--- config.mk ---
export PLATFORM = asap7
export DESIGN_NAME = lsu_byte_master
export DESIGN_NICKNAME = d
export VERILOG_FILES = /design/src/rtl/lsu_byte_master.sv
export SDC_FILE = /design/constraint.sdc
export NUM_CORES = 1
export LEC_CHECK = 0
export BUFFER_PORTS_ARGS = -buffer_cell BUFx2_ASAP7_75t_R
export CORE_ASPECT_RATIO = 0.75
export CORE_MARGIN = 1
export CORE_UTILIZATION = 45
export CORNER = TC
export CTS_CLUSTER_DIAMETER = 10
export DETAILED_ROUTE_END_ITERATION = 10
export PLACE_DENSITY = 0.8
export SLEW_MARGIN = 15
export SYNTH_ARGS = -nofsm -noshare
export SYNTH_HDL_FRONTEND = slang
export SYNTH_SLANG_ARGS = --single-unit
--- constraint.sdc ---
# times in ps, capacitances in fF
create_clock -name clk -period 300 [get_ports clk]
set_input_delay 30 -clock clk [delete_from_list [all_inputs] [get_ports clk]]
set_output_delay 30 -clock clk [all_outputs]
set_load 1 [all_outputs]
--- src/rtl/lsu_byte_master.sv ---
// lsu_byte_master: byte-serial big-endian load/store initiator; `define MISALIGN_CHECK_EN to reject misaligned h/w accesses
module lsu_byte_master #(
    parameter int ADDR_W = 6
) (
    input  logic              clk,
    input  logic              rst,
    input  logic              req_valid,
    output logic              req_ready,
    input  logic              req_we,
    input  logic [2:0]        req_funct3,
    input  logic [ADDR_W-1:0] req_addr,
    input  logic [31:0]       req_wdata,
    output logic              resp_valid,
    input  logic              resp_ready,
    output logic [31:0]       resp_rdata,
    output logic              resp_err,
    output logic              mem_req,
    output logic              mem_we,
    output logic [ADDR_W-1:0] mem_addr,
    output logic [7:0]        mem_wdata,
    input  logic [7:0]        mem_rdata,
    input  logic              mem_ack
);
    typedef enum logic [1:0] {IDLE, ACCESS, RESP} state_t;

    state_t            r_state, w_next;
    logic              r_we, r_err;
    logic [2:0]        r_f3;
    logic [ADDR_W-1:0] r_addr;
    logic [1:0]        r_idx, r_last;
    logic [31:0]       r_sh, r_acc;
    logic              w_accept, w_legal, w_misal, w_err, w_step;
    logic [1:0]        w_last;
    logic [31:0]       w_sh, w_ext;

    assign w_accept = req_valid && req_ready;
    assign w_step   = mem_req && mem_ack;
    assign w_legal  = (req_funct3 inside {3'b000, 3'b001, 3'b010}) ||
                      (!req_we && (req_funct3 inside {3'b100, 3'b101}));
`ifdef MISALIGN_CHECK_EN
    assign w_misal  = (req_funct3[1:0] == 2'b01 && req_addr[0]) ||
                      (req_funct3[1:0] == 2'b10 && req_addr[1:0] != 2'b00);
`else
    assign w_misal  = 1'b0;
`endif
    assign w_err    = !w_legal || w_misal;
    assign w_last   = req_funct3[1:0] == 2'b00 ? 2'd0 : req_funct3[1:0] == 2'b01 ? 2'd1 : 2'd3;
    // store bytes are pre-aligned to the top so the outgoing byte is always r_sh[31:24]
    assign w_sh     = req_funct3[1:0] == 2'b00 ? {req_wdata[7:0], 24'h0} :
                      req_funct3[1:0] == 2'b01 ? {req_wdata[15:0], 16'h0} : req_wdata;
    assign w_ext    = r_f3 == 3'b000 ? {{24{r_acc[7]}}, r_acc[7:0]} :
                      r_f3 == 3'b001 ? {{16{r_acc[15]}}, r_acc[15:0]} :
                      r_f3 == 3'b100 ? {24'h0, r_acc[7:0]} :
                      r_f3 == 3'b101 ? {16'h0, r_acc[15:0]} : r_acc;

    // state register
    always_ff @(posedge clk) begin
        if (rst) r_state <= IDLE;
        else     r_state <= w_next;
    end

    // next state and handshake outputs
    always_comb begin
        w_next     = r_state;
        req_ready  = r_state == IDLE;
        mem_req    = r_state == ACCESS;
        resp_valid = r_state == RESP;
        if (w_accept) w_next = w_err ? RESP : ACCESS;
        if (w_step && r_idx == r_last) w_next = RESP;
        if (resp_valid && resp_ready) w_next = IDLE;
    end

    // request latch, byte sequencing and load assembly
    always_ff @(posedge clk) begin
        if (rst) begin
            r_we   <= 1'b0;
            r_err  <= 1'b0;
            r_f3   <= 3'b0;
            r_addr <= '0;
            r_idx  <= 2'd0;
            r_last <= 2'd0;
            r_sh   <= 32'h0;
            r_acc  <= 32'h0;
        end else begin
            if (w_accept) begin
                r_we   <= req_we;
                r_err  <= w_err;
                r_f3   <= req_funct3;
                r_addr <= req_addr;
                r_idx  <= 2'd0;
                r_last <= w_last;
                r_sh   <= w_sh;
                r_acc  <= 32'h0;
            end
            if (w_step) begin
                r_idx <= r_idx + 2'd1;
                r_sh  <= {r_sh[23:0], 8'h00};
                if (!r_we) r_acc <= {r_acc[23:0], mem_rdata};
            end
        end
    end

    assign mem_we     = mem_req && r_we;
    assign mem_addr   = r_addr + ADDR_W'(r_idx);
    assign mem_wdata  = r_sh[31:24];
    assign resp_err   = resp_valid && r_err;
    assign resp_rdata = (resp_valid && !r_we && !r_err) ? w_ext : 32'h0;
endmodule

==> results of run 1 <==
through the flow:
stage	total power, mW	hold WS, ps
finish	0.751	4.06
global route	0.772	0.446
CTS	0.739	0.264
detailed placement	0.539	65.8
global placement	0.537	65.8
floorplan	0.514	43.0
registers in the layout (all words and copies together), names as in the netlist:
| register | cells |
|---|---|
| r_sh | 32 |
| r_acc | 32 |
| r_state | 2 |
| r_last | 1 |
| r_we | 1 |
| r_addr | 6 |
| r_idx | 2 |
| r_f3 | 3 |
| r_err | 1 |
cells by family (layout without fill, tap and decap cells):
| family | count (synthesis) | after routing | share of synthesized area, % |
|---|---|---|---|
| AO/OA/AOI/OAI | 161 | 161 | 29.4 |
| XOR/XNOR | 7 | 7 | 1.70 |
| adder cells (fa/ha/maj) | 1 | 1 | 0.309 |
| buffers and inverters | 105 | 241 | 10.7 |
| flip-flops | 80 | 80 | 35.3 |
| AND/OR/NAND/NOR | 146 | 146 | 22.5 |
timing repair:
action	in CTS	in global routing
endpoints found under the hold margin	24	8
cloned	1	2
pin swaps	4	4
setup buffers	7	8
endpoints found under the setup margin	35	34
hold buffers	23	8
resized for setup	17	41
synthesized netlist by cell type (2+ instances only):
cell type and instances:
AND2x2 8, AND2x4 31, AND3x1 16, AO21x1 5, AO32x1 23, AOI21x1 17, BUFx12f 3, BUFx2 37
BUFx3 3, BUFx4f 4, BUFx6f 3, DFFHQNx1 80, INVx1 53, INVx2 2, NAND2x1 17, NAND2x2 2
NOR2x1 52, OA211x2 19, OA21x2 50, OA222x2 2, OA22x2 10, OAI22x1 32, OR2x2 3, OR3x1 12
XNOR2x2 4, XOR2x2 3
power by group through the flow:
stage          clock network, mW  registers [mW]  logic (mW)
2_1_floorplan                  0           0.364       0.150
4_1_cts                    0.201           0.353       0.185
5_1_grt                    0.212           0.354       0.206
3_3_place_gp                   0           0.367       0.170
6_report                   0.200           0.353       0.198
3_5_place_dp                   0           0.367       0.172
per-layer routing:
layer  share of wire (%)  wire length (um)
M2                    40               612
M3                    43               654
M7                     0                 0
M6                     0                 0
M4                    12               178
M5                   4.4                67
area by class of cell:
| class | instances | area (sq um) |
|---|---|---|
| clock buffer | 12 | 1.36 |
| clock inverter | 3 | 0.292 |
| fill | 688 | 62.8 |
| inverter | 55 | 2.46 |
| multi-input combinational | 315 | 35.9 |
| sequential | 80 | 23.4 |
| tap | 76 | 2.22 |
| timing repair buffer | 171 | 14.6 |
worst paths after layout:
path	depth (start not counted)	slack, ps	end
worst max register to register	7	19	r_sh[17]
worst max-delay path	6	-11	mem_addr[5]
worst min-delay path	3	4	r_sh[1]
worst min register to register	2	65	r_sh[28]
worst max-delay path, cell delays in order, from the launching register on:
cell and delay [ps]:
DFFHQNx1 60, NOR2x1 19, FAx1 25, OR3x1 42, NOR2x1 16, XNOR2x2 36, BUFx3 18
==> results_dict.tcl, run 1 <==
set metrics [dict create \
    syn_nets 556 \
    tightest_slew_ps 93.4 \
    grt_pass1_vias 4703 \
    use_m3_pct 16.3 \
    cap_viol_max_count 0 \
    comb_power_share_pct 26.3 \
    ys.flop_type "DFFHQNx1" \
    h-tree-depth 3 \
    drive_gt1_share_pct 52.0 \
    p_int_mw 0.520 \
    min-delay-start "req_wdata[1]" \
    netlist_area_sq_um 66.0 \
    grt_pass1_wl_mm 2.32 \
    relSlewSlack_pct 70.8 \
    grt_use_total_pct 9.07 \
    p_sw_mw 0.231 \
    die_area_sq_um 200 \
    fin_nets 688 \
    post-route-period-util_pct 104 \
    coreArea_sq_um 143 \
    synth_seq_cells 80 \
    ys_types 35 \
    start_util_pct 46.2 \
    yosysTopAreaCell "DFFHQNx1" \
    r2r-start "r_state[1]" \
    root_buffer "BUFx4" \
    cp.required_ps 270 \
    rsz0062_at_grt "true" \
    drv_slew 0 \
    crit_path_max_fanout 3 \
    period_minus_slack_ps 311 \
    synthArstFlopShare_pct 0 \
    ys_seq_area_share_pct 35.3 \
    ioPinCount 106 \
    gp_congestion 0.539 \
    worst_slack_ps -10.9 \
    synth_cells 500 \
    p_clk_share_pct 26.6 \
    io_buffers 105 \
    routedWlPerCell_um 2.12 \
    hold_path.class "in -> reg" \
    violations "setup timing" \
    p_per_area_nw_per_um2 9370 \
    viasPerCell 7.31 \
    cts_tree "done" \
    clockBufferDepth 2 \
    top_usage_layer "M2" \
    clk_latency_ps 66 \
    die_y_um 12.5 \
    dr.pass1.iters 4 \
    placedCellCount 648 \
    clock.fmax_ghz 3.22 \
    path_clk_slew_ps 28 \
    yosys-top-cells-area "DFFHQNx1, OA21x2, OAI22x1" \
    final_common_cell "BUFx2" \
    hold_viol 0 \
    drt_iter0_markers 175 \
    drc 0 \
    yosys.area.top_type_share_pct 35.3 \
    cts.sinks 80 \
    instances_no_fill 712 \
    utilization_pct 56.1 \
    crit_start "r_addr[0]" \
    fp.dieW_um 16.0 \
    grt_overflow_total 0 \
    postLayoutCellArea_sq_um 80.1 \
    post_dp_cell_area_sq_um 73.4 \
    setup_tns_ps -10.9 \
    report.final.setup_viol 1 \
    cts_buffers 9 \
    rows 38 \
    p_sw_share_pct 30.8 \
    synth_warnings 1 \
    num_vias 5202 \
    setup.worst_path.start_class "flip-flop" \
    arrival_ps 281 \
    grt_util_m2_pct 21.6 \
    skew_ps 5.06 \
    status "finished, violations left" \
    area_delta_synth_final_pct 21.3 \
    diodes 0 \
    dpl.hpwl_mm 1.01 \
    preCtsSetupSlack_ps 36.2 \
    leakagePower_nw 80.3 \
    ir_drop_mv 2.82 \
    use_m4_pct 3.96 \
    path_class "reg -> out" \
    synth.avg_cell_area_sq_um 0.132 \
    grt_max_degree 36 \
    antenna_left 0 \
    cp-end-kind "output pin" \
    routed_wl_mm 1.51 \
    seq_power_share_pct 47.0 \
    layout.cells.most_common_list "BUFx2, DFFHQNx1, NOR2x1, INVx1, BUFx3" \
]
(Power assumes the default switching activity.)
==> run 2, diff against run 1 <==
--- a/config.mk
+++ b/config.mk
@@ -13,6 +13,7 @@
 export CTS_CLUSTER_DIAMETER = 10
 export DETAILED_ROUTE_END_ITERATION = 10
 export PLACE_DENSITY = 0.8
+export SETUP_SLACK_MARGIN = 30.0
 export SLEW_MARGIN = 15
 export SYNTH_ARGS = -nofsm -noshare
 export SYNTH_HDL_FRONTEND = slang
==> run 2 against run 1 <==
  * The flow still finishes with violations (setup timing)
  * Power rose by 1.8%
  * Cell count rose by 0.70%
  * Clock-buffer cell count did not move
  * Core utilization rose by 0.91 points
  * First-iteration DRC count rose by 3.4%
  * Clock skew fell by 0.55 ps
  * Via count fell by 1.3%
==> results_dict.tcl, run 2 (same netlist as run 1, synthesis figures left out) <==
set metrics [dict create \
    status "finished, violations left" \
    violations "setup timing" \
    root_buffer "BUFx4" \
    post_dp_cell_area_sq_um 73.4 \
    hold_path.class "in -> reg" \
    multiInputGateArea_sq_um 36.0 \
    cap_viol_max_count 0 \
    leakagePower_nw 83.1 \
    cp-end-kind "output pin" \
    layout.cells.most_common_list "BUFx2, DFFHQNx1, BUFx3, NOR2x1, INVx1" \
    antenna_left 0 \
    hold_viol 0 \
    tightest_slew_ps 91.6 \
    start_util_pct 46.2 \
    path_class "reg -> out" \
    rows 38 \
    p_per_area_nw_per_um2 9390 \
    clockBufferDepth 2 \
    setup.worst_path.start_class "flip-flop" \
    cts_buffers 9 \
    utilization_pct 57.0 \
    drt_iter0_markers 181 \
    routed_wl_mm 1.54 \
    post-route-period-util_pct 103 \
    rsz0062_at_grt "true" \
    wl_m3_um 670 \
    relSlewSlack_pct 71.4 \
    clk_latency_ps 66 \
    arrival_ps 280 \
    skew_ps 4.51 \
    io_buffers 105 \
    clock.fmax_ghz 3.23 \
    dr.pass1.iters 4 \
    cts.sinks 80 \
    n_fill_cell 679 \
    fin_nets 693 \
    ir_drop_mv 2.83 \
    wl_m4_um 196 \
    path_clk_slew_ps 25 \
    final_common_cell "BUFx2" \
    coreArea_sq_um 143 \
    cp.required_ps 270 \
    die_y_um 12.5 \
    ff_latch_area_sq_um 23.4 \
    grt_use_total_pct 9.43 \
    period_minus_slack_ps 310 \
    m2_length_um 606 \
    grt_overflow_total 0 \
    area_delta_synth_final_pct 23.3 \
    grt_pass1_wl_mm 2.41 \
    crit_path_max_fanout 3 \
    reg_top3 "r_acc (32), r_sh (32), r_addr (6)" \
    report.final.setup_viol 7 \
    postLayoutCellArea_sq_um 81.4 \
    die_area_sq_um 200 \
    viasPerCell 7.16 \
    preCtsSetupSlack_ps 36.2 \
    drc 0 \
    cts_tree "done" \
    dpl.hpwl_mm 1.01 \
    diodes 0 \
    worst_slack_ps -10.0 \
    drive_gt1_share_pct 52.7 \
    fp.dieW_um 16.0 \
    grt_max_degree 36 \
    ioPinCount 106 \
    drv_slew 0 \
    grt_pass1_vias 4810 \
    h-tree-depth 3 \
    num_vias 5136 \
    gp_congestion 0.539 \
    routedWlPerCell_um 2.15 \
]
==> run 2: per-stage QoR <==
stage / power [mW] / hold slack, ps / TNS [ps] / std cells
after detailed placement: 0.539 / 65.8 / 0 / 648
after global placement: 0.537 / 65.8 / 0 / 648
after global routing: 0.787 / 0.0781 / -194 / 717
final: 0.765 / 4.63 / -53.3 / 717
after CTS: 0.751 / 0.263 / -57.6 / 703
after floorplan: 0.514 / 43.0 / 0 / 500
==> run 2: final cells by class <==
| cell class | instances | area share, % |
|---|---|---|
| inverter | 55 | 3.04 |
| clock inverter | 3 | 0.358 |
| timing repair buffer | 176 | 19.4 |
| clock buffer | 12 | 1.66 |
| multi-input combinational | 315 | 44.2 |
| tap | 76 | 2.72 |
| sequential | 80 | 28.7 |
==> run 2: worst paths after layout <==
kind	end	cells past startpoint	slack, ps	startpoint
max reg2reg	r_sh[23]	8	33	r_state[0]
max	mem_addr[5]	6	-10	r_addr[0]
min	r_sh[12]	4	5	req_wdata[12]
min reg2reg	r_sh[31]	2	65	r_sh[23]
==> run 2: repair_timing <==
item / CTS / global route
gates resized for setup: 74 / 19
pin swaps: 6 / 3
hold endpoints to repair: 24 / 8
hold buffers: 23 / 8
gates cloned: 3 / 3
setup buffers: 14 / 3
setup endpoints to repair: 39 / 77
==> run 2: worst max-delay path: stages (launching register included) <==
cell and delay, ps:
DFFHQNx1 60, NOR2x1 19, FAx1 25, OR3x1 42, NOR2x1 15, XNOR2x2 36, BUFx3 18
==> run 2: layer usage <==
layer	track usage, %	up-vias	part of all wire, %
M4	4.02	66	13
M5	2.63	0	4.3
M2	22.4	2687	39
M3	17.1	401	44
M6	0	0	0
M1	-	1982	-
M7	0	-	0
==> run 2: power breakdown <==
part / internal [mW] / switching (mW)
clock network: 0.0859 / 0.114
registers: 0.340 / 0.0135
logic: 0.105 / 0.107
==> run 3, diff against run 2 <==
--- a/config.mk
+++ b/config.mk
@@ -7,7 +7,7 @@
 export LEC_CHECK = 0
 export BUFFER_PORTS_ARGS = -buffer_cell BUFx2_ASAP7_75t_R
 export CORE_ASPECT_RATIO = 0.75
-export CORE_MARGIN = 1
+export CORE_MARGIN = 1.2
 export CORE_UTILIZATION = 45
 export CORNER = TC
 export CTS_CLUSTER_DIAMETER = 10
==> run 3 against run 2 <==
  * The run still ends with setup timing unresolved
  * Worst hold slack hardly changed
  * Clock power is 17% higher
  * First-iteration DRC count shrank 41%
  * Clock skew shrank 0.44 ps
  * Worst setup slack improved by 0.72 ps
  * Combinational power grew 9.9%
  * Register-to-register slack lost 18 ps
  * Non-clock buffer count rose by 17
  * Power up 7.5%
  * Largest power group unchanged
  * Highest routed layer unchanged
==> results_dict.tcl, run 3 (same netlist as run 1, synthesis figures left out) <==
set metrics [dict create \
    status "finished, violations left" \
    violations "setup timing" \
    hold_viol 0 \
    post_dp_cell_area_sq_um 72.7 \
    hold_slack_ps 4.62 \
    reg2reg_depth 8 \
    coreArea_sq_um 143 \
    p_sw_share_pct 29.4 \
    clk_latency_ps 65 \
    n_fill_cell 644 \
    cp.buffers_inverters 1 \
    cap_viol_max_count 0 \
    fin_nets 711 \
    ioPinCount 106 \
    leakagePower_nw 89.2 \
    reg2reg_slack_ps 15 \
    rows 38 \
    crit_path_max_fanout 3 \
    grt_max_degree 37 \
    ff_latch_area_sq_um 23.4 \
    seq_power_share_pct 43.1 \
    cp_top_family "simple AND/OR/NAND/NOR gates" \
    clock.fmax_ghz 3.23 \
    cts_buffers 9 \
    critPathMaxStageDelay_ps 59 \
    dr.pass1.iters 4 \
    cts_tree "done" \
    p_total_mw 0.822 \
    h-tree-depth 3 \
    cp.required_ps 270 \
    area_delta_synth_final_pct 27.9 \
    worstPathCellList "NOR2x1, FAx1, OR3x1, NOR2x1, XNOR2x2, BUFx3" \
    postLayoutCellArea_sq_um 84.4 \
    skew_ps 4.07 \
    final_common_cell "BUFx2" \
    tightest_slew_ps 103 \
    instances_no_fill 736 \
    grt_overflow_total 0 \
    drc 0 \
    comb_power_share_pct 28.4 \
    hold_end "r_sh[2]" \
    start_util_pct 46.2 \
    report.final.setup_viol 1 \
    root_buffer "BUFx4" \
    clockBufferDepth 2 \
    min-delay-start "req_wdata[2]" \
    rsz0062_at_grt "true" \
    crit_path_frequent_cell "NOR2x1" \
    worstHoldPathCells 3 \
    die_area_sq_um 211 \
    routed_wl_mm 1.68 \
    layout.cells.most_common_list "BUFx2, DFFHQNx1, BUFx3, NOR2x1, INVx1" \
    reg_top3 "r_acc (32), r_sh (32), r_addr (6)" \
    r2r-start "r_state[0]" \
    p_sw_mw 0.242 \
    path_clk_slew_ps 25 \
    p_per_area_nw_per_um2 9730 \
    p_int_mw 0.580 \
    cp-end-kind "output pin" \
    p_clk_share_pct 28.6 \
    dpl.hpwl_mm 1.02 \
    period_minus_slack_ps 309 \
    ir_drop_mv 4.05 \
    routedWlPerCell_um 2.28 \
    path_class "reg -> out" \
    post-route-period-util_pct 103 \
    num_vias 5332 \
    multiInputGateArea_sq_um 36.3 \
    grt_use_total_pct 8.92 \
    hold_path.class "in -> reg" \
    cts.sinks 80 \
    gp_congestion 0.546 \
    grt_pass1_vias 4794 \
    die_y_um 12.9 \
    viasPerCell 7.24 \
    drive_gt1_share_pct 54.4 \
    preCtsSetupSlack_ps 35.1 \
    drt_iter0_markers 107 \
    io_buffers 105 \
    fp.dieW_um 16.4 \
    diodes 0 \
    cp_slowest_cell "DFFHQNx1" \
    setup.worst_path.start_class "flip-flop" \
    worst_slack_ps -9.30 \
    drv_slew 0 \
    r2r_end "r_acc[0]" \
    grt_pass1_wl_mm 2.40 \
    antenna_left 0 \
    relSlewSlack_pct 67.8 \
    placedCellCount 645 \
    arrival_ps 279 \
]
==> run 3: power groups by stage <==
stage          Sequential [mW]  Clock (mW)  Combinational (mW)
2_1_floorplan            0.364           0               0.150
3_3_place_gp             0.367           0               0.166
3_5_place_dp             0.367           0               0.168
4_1_cts                  0.354       0.236               0.192
5_1_grt                  0.355       0.247               0.243
6_report                 0.354       0.235               0.233
==> run 3: cell type report <==
class,instances,share of cell area (%)
Inverter,55,2.94
Clock inverter,2,0.224
Clock buffer,14,2.21
Timing Repair Buffer,193,21.3
Tap cell,76,2.62
Multi-Input combinational cell,316,43.0
Sequential cell,80,27.7
==> run 3: worst register-to-register path: stages (launching register included) <==
cell and delay, ps:
DFFHQNx2 74, BUFx3 28, BUFx6f 18, AND2x4 21, AO32x1 41, BUFx3 27
BUFx6f 23, OAI22x1 19, AND2x4 23
==> run 3: worst max path at each step <==
stage,start,end,slack (ps),cells after the start
6_report,r_idx[0],mem_addr[5],-9,6
5_1_grt,r_idx[0],mem_addr[5],-24,6
4_1_cts,r_idx[0],mem_addr[5],-12,6
3_5_place_dp,r_idx[1],mem_addr[5],35,6
3_3_place_gp,r_idx[1],mem_addr[5],38,6
2_1_floorplan,r_idx[0],mem_addr[5],57,6
==> run 3: routing by layer <==
| layer | wire, um | share of wire [%] | track usage (%) | up-vias |
|---|---|---|---|---|
| M3 | 757 | 45 | 16.3 | 474 |
| M1 | - | - | - | 2021 |
| M7 | 0 | 0 | 0 | - |
| M6 | 0 | 0 | 0 | 0 |
| M2 | 620 | 37 | 20.9 | 2751 |
| M5 | 61 | 3.6 | 2.32 | 0 |
| M4 | 235 | 14 | 4.31 | 86 |
==> run 3: timing repair <==
item,in CTS,in global routing
hold buffers,24,6
setup buffers,14,14
pin swaps,25,76
endpoints found under the setup margin,38,92
endpoints found under the hold margin,25,6
gates resized for setup,73,61
cloned,4,13
==> run 3: per-stage QoR <==
step	TNS (ps)	util, %
after floorplan	0	-
final	-9.30	59.1
after detailed placement	0	50.9
after global placement	0	50.9
after CTS	-11.5	55.7
after global routing	-141	59.1
